[src/rtl/prescaled_updown_counter.sv]
// General-purpose timed up/down counter driven by a programmable step prescaler.
// A single clock domain is used; the prescaler produces a one-cycle step enable.
module prescaled_updown_counter #(
  parameter int unsigned             WIDTH         = 4,
  parameter int unsigned             PRESCALE_BITS = 24,
  parameter logic [WIDTH-1:0]        RESET_VALUE   = {WIDTH{1'b1}}
) (
  input  logic                     mainClock,
  input  logic                     reset,
  input  logic                     enable,
  input  logic                     up,
  input  logic                     saturate,
  input  logic                     load,
  input  logic [WIDTH-1:0]         loadValue,
  input  logic [PRESCALE_BITS-1:0] prescale,
  output logic [WIDTH-1:0]         count,
  output logic                     tick,
  output logic                     terminal,
  output logic [1:0]               state
);

  localparam logic [WIDTH-1:0] MAX_VAL = {WIDTH{1'b1}};
  localparam logic [WIDTH-1:0] ONE_VAL = WIDTH'(1);

  typedef enum logic [1:0] {
    ST_IDLE = 2'b00,
    ST_RUN  = 2'b01,
    ST_HELD = 2'b10
  } state_e;

  state_e                   state_q, state_d;
  logic [WIDTH-1:0]         count_q, count_d;
  logic [PRESCALE_BITS-1:0] psc_q, psc_d;
  logic                     tick_q, tick_d;
  logic                     terminal_q, terminal_d;

  logic at_max, at_zero;
  assign at_max  = (count_q == MAX_VAL);
  assign at_zero = (count_q == '0);

  // State and output registers
  always_ff @(posedge mainClock) begin
    if (reset) begin
      state_q    <= ST_IDLE;
      count_q    <= RESET_VALUE;
      psc_q      <= '0;
      tick_q     <= 1'b0;
      terminal_q <= 1'b0;
    end else begin
      state_q    <= state_d;
      count_q    <= count_d;
      psc_q      <= psc_d;
      tick_q     <= tick_d;
      terminal_q <= terminal_d;
    end
  end

  // Next-state: load > enable deassert > state-specific behaviour
  always_comb begin
    state_d    = state_q;
    count_d    = count_q;
    psc_d      = psc_q;
    tick_d     = 1'b0;
    terminal_d = 1'b0;

    if (load) begin
      count_d = loadValue;
      psc_d   = '0;
      state_d = enable ? ST_RUN : ST_IDLE;
    end else if (!enable) begin
      psc_d   = '0;
      state_d = ST_IDLE;
    end else begin
      unique case (state_q)
        ST_IDLE: begin
          psc_d   = '0;
          state_d = ST_RUN;
        end
        ST_RUN: begin
          if (psc_q >= prescale) begin
            psc_d = '0;
            if (up) begin
              if (!at_max) begin
                count_d    = count_q + ONE_VAL;
                tick_d     = 1'b1;
                terminal_d = saturate && (count_q == MAX_VAL - ONE_VAL);
              end else if (saturate) begin
                state_d = ST_HELD;
              end else begin
                count_d    = '0;
                tick_d     = 1'b1;
                terminal_d = 1'b1;
              end
            end else begin
              if (!at_zero) begin
                count_d    = count_q - ONE_VAL;
                tick_d     = 1'b1;
                terminal_d = saturate && (count_q == ONE_VAL);
              end else if (saturate) begin
                state_d = ST_HELD;
              end else begin
                count_d    = MAX_VAL;
                tick_d     = 1'b1;
                terminal_d = 1'b1;
              end
            end
          end else begin
            psc_d = psc_q + PRESCALE_BITS'(1);
          end
        end
        ST_HELD: begin
          // Leave the limit once direction points away from it or wrapping is allowed
          if ((!up && at_max) || (up && at_zero) || !saturate) begin
            psc_d   = '0;
            state_d = ST_RUN;
          end
        end
        default: begin
          psc_d   = '0;
          state_d = ST_IDLE;
        end
      endcase
    end
  end

  assign count    = count_q;
  assign tick     = tick_q;
  assign terminal = terminal_q;
  assign state    = state_q;

endmodule

[config.mk]
export PLATFORM = ihp-sg13g2
export DESIGN_NAME = prescaled_updown_counter
export DESIGN_NICKNAME = d
export VERILOG_FILES = /design/src/rtl/prescaled_updown_counter.sv
export SDC_FILE = /design/constraint.sdc
export NUM_CORES = 1
export LEC_CHECK = 0
export ABC_AREA = 1
export BUFFER_PORTS_ARGS = -buffer_cell sg13g2_buf_2
export CAP_MARGIN = 20
export CORE_MARGIN = 25
export CORE_UTILIZATION = 35
export DETAILED_ROUTE_END_ITERATION = 7
export HOLD_SLACK_MARGIN = 0.08
export PLACE_DENSITY = 0.65
export SETUP_SLACK_MARGIN = 0.3
export SLEW_MARGIN = 10
export SYNTH_ARGS = -nofsm -noshare
export SYNTH_HDL_FRONTEND = slang
export SYNTH_SLANG_ARGS = --single-unit
[constraint.sdc]
create_clock -name mainClock -period 1.7 [get_ports mainClock]
set_input_delay 0.17 -clock mainClock [delete_from_list [all_inputs] [get_ports mainClock]]
set_output_delay 0.17 -clock mainClock [all_outputs]
set_load 0.02 [all_outputs]
==> metrics.yaml <==
antennaDiodeCount: 0
path_buf_inv: 5
drv_fanout: 0
cts_tree: "built"
dr.pass1.iters: 4
die_y_um: 158
nFillCells: 718
core_um2: 11400
syn2layout_area_growth_pct: 39.0
clock_skew_ns: 0.00385
postCtsHoldBufs: 0
clockBufferDepth: 2
r2r_cells: 15
ys_ff_latch: 32
rsz0062_at_grt: "true"
crit_family: "simple AND/OR/NAND/NOR gates"
overflow: 0
grt_pass1_wl_um: 14100
mostFrequentLayoutCells: "nand2_1 (64), buf_1 (57), buf_2 (47)"
portBuffers: 41
root_buffer: "buf_4"
worstHoldPathCells: 3
slew_headroom_pct: 92.8
final_cell_count_no_fill: 492
synth_comb_area_leader: "simple AND/OR/NAND/NOR gates"
syn_area_um2: 4100
fin_ws_ns: 0.152
final_common_cell: "nand2_1"
crit_type: "flop to flop"
place_hpwl_um: 6770
grt_use_total_pct: 5.00
startpoint_type: "flop"
worstMarginPinSlew_ns: 0.181
ir_worst_vdd_mv: 3.09
path_depth: 15
grt_pass1_vias: 2494
yosysUniqueCellTypes: 23
drt_iter0_markers: 101
arrival_ns: 1.65
fmax_mhz: 646
wl_metal3_um: 3940
hold_viol_final: 0
crit_path_cell_trace: "inv_4, a22oi_1, nand2b_1, nor2b_2, nand3_1, nor4_2, nand2_2, nand3_1, buf_4, buf_1, buf_1, buf_2, nand2_2, nand2_2, nor2b_1"
vias_per_cell: 5.01
tapCellCount: 0
yosys-mux-area-fraction_pct: 0
status: "finished, final reports clean"
ys_warn_count: 1
critical-path-max-stage-delay_ns: 0.21
dieArea_um2: 25000
end_kind: "flop"
crit_required_ns: 1.80
layout_worst_path_cycle_share_pct: 91.1
max_cap_viol_count: 0
start_util_pct: 36.0
finalSetupViolations: 0
netlist_instances: 343
synth_xor_area_share_pct: 4.25
wl_metal2_um: 5140
cellLeakagePower_uw: 0.374
route.detailed.drc: 0
clk_latency_ns: 0.22
slowest_stage: "dfrbpq_2"
wl_metal4_um: 178
post-place-ws_ns: 0.0543
io_pins: 42
grt_max_degree: 9
slew_violations: 0
yosysSeqAreaShare_pct: 38.2
cts_sinks: 32
finalCriticalPeriod_ns: 1.55
wirelength_um: 9260
hold_path_class: "input port to flop"
cts_buffers: 9
detail-route-antenna-nets: 0
crit_path_frequent_cell: "nand2_2"
drive_above_1_share_pct: 27.2
fp-row-count: 28
htree_levels: 3
synthSimpleGateAreaFrac_pct: 37.8
num-nets-final: 521
routabilityCongestion: 0.480
route.vias.total: 2464
crit_fanout: 4
antenna_found_initial: 0
setup-tns-final_ns: 0
holdWs_ns: 0.156
numPlacedInstances: 429
synth-compound-area-share_pct: 11.9
syn-mean-instance-area_um2: 12.0
die_w_um: 158
p_per_area_nw_per_um2: 282
clk_pin_slew_ns: 0.04
wl_per_cell_um: 18.8
stage by stage:
stage / total power (uW) / util (%) / area (um2)
after floorplan: 1110 / - / 4340
after global placement: 1160 / 42.5 / 4840
after detailed placement: 1160 / 42.5 / 4840
after CTS: 1620 / 48.7 / 5540
after global routing: 1680 / 50.1 / 5700
final: 1610 / 50.1 / 5700
final cells by class:
cell class / count / area (um2) / area share, %
tie cells: 32 / 232 / 4.07
multi-input cells: 254 / 2420 / 42.5
inverters: 53 / 312 / 5.47
flip-flops and latches: 32 / 1590 / 27.8
clock buffers: 16 / 181 / 3.18
repair buffers: 105 / 969 / 17.0
worst min-delay path, stage by stage:
cell and delay [ns]:
buf_2 0.07, nor2_1 0.06, nor3_1 0.04
where the power goes:
group	internal (uW)	switching, uW	total, uW
Sequential	1020	7.54	1030
Clock	240	196	436
Combinational	63.0	80.6	144
Total	1320	284	1610
per-layer routing:
metal	vias to the layer above	track usage, %	share of wire [%]
Metal1	1389	-	-
Metal4	0	0.111	1.9
Metal2	1027	12.1	56
Metal3	48	8.20	43
Metal5	-	0	0
cells by family (layout without fill, tap and decap cells):
group / after synthesis / count (layout)
XOR/XNOR: 12 / 12
AO/OA/AOI/OAI: 51 / 51
buffers and inverters: 56 / 174
other: 1 / 32
AND/OR/NAND/NOR: 191 / 191
flip-flops: 32 / 32
final timing paths:
check	from	endpoint	slack, ns
setup / recovery	psc_q[22]$_SDFFE_PP0P_	state[0]$_SDFFE_PP0P_	0.15
hold / removal	saturate	terminal$_SDFF_PP0_	0.16
hold reg to reg	psc_q[23]$_SDFFE_PP0P_	psc_q[23]$_SDFFE_PP0P_	0.31
setup reg to reg	psc_q[22]$_SDFFE_PP0P_	state[0]$_SDFFE_PP0P_	0.15
flip-flops by register name, indices dropped and copies added (netlist names):
register	cells
psc_q	24
count	4
state	2
terminal	1
tick	1
synthesized netlist by cell type:
library cell  instances  share of area [%]
tiehi                 1               0.18
o21ai_1              13                2.9
nand2_2               3               0.80
inv_1                50                6.6
nor3_2                2               0.80
nor2b_1               8                1.8
dfrbpq_1             32                 38
inv_2                 3               0.53
nor3_1               16                3.5
a221oi_1              1               0.35
nand2b_1              9                2.0
xnor2_1               8                2.8
nor2_1               43                7.6
nor2_2                2               0.53
xor2_1                4                1.4
nor4_1                4                1.1
buf_1                 3               0.53
nand3_1              17                3.8
nand2_1              80                 14
and2_1                2               0.44
nand4_1               5                1.3
a22oi_1              10                2.6
a21oi_1              27                6.0
what timing repair did:
| item | in CTS | in global routing |
|---|---|---|
| endpoints found under the setup margin | 29 | 32 |
| setup buffers | 37 | 10 |
| gates cloned | 0 | 0 |
| pin swaps | 16 | 19 |
| resized for setup | 47 | 22 |
No activity file was read; power rests on OpenSTA's default activity.
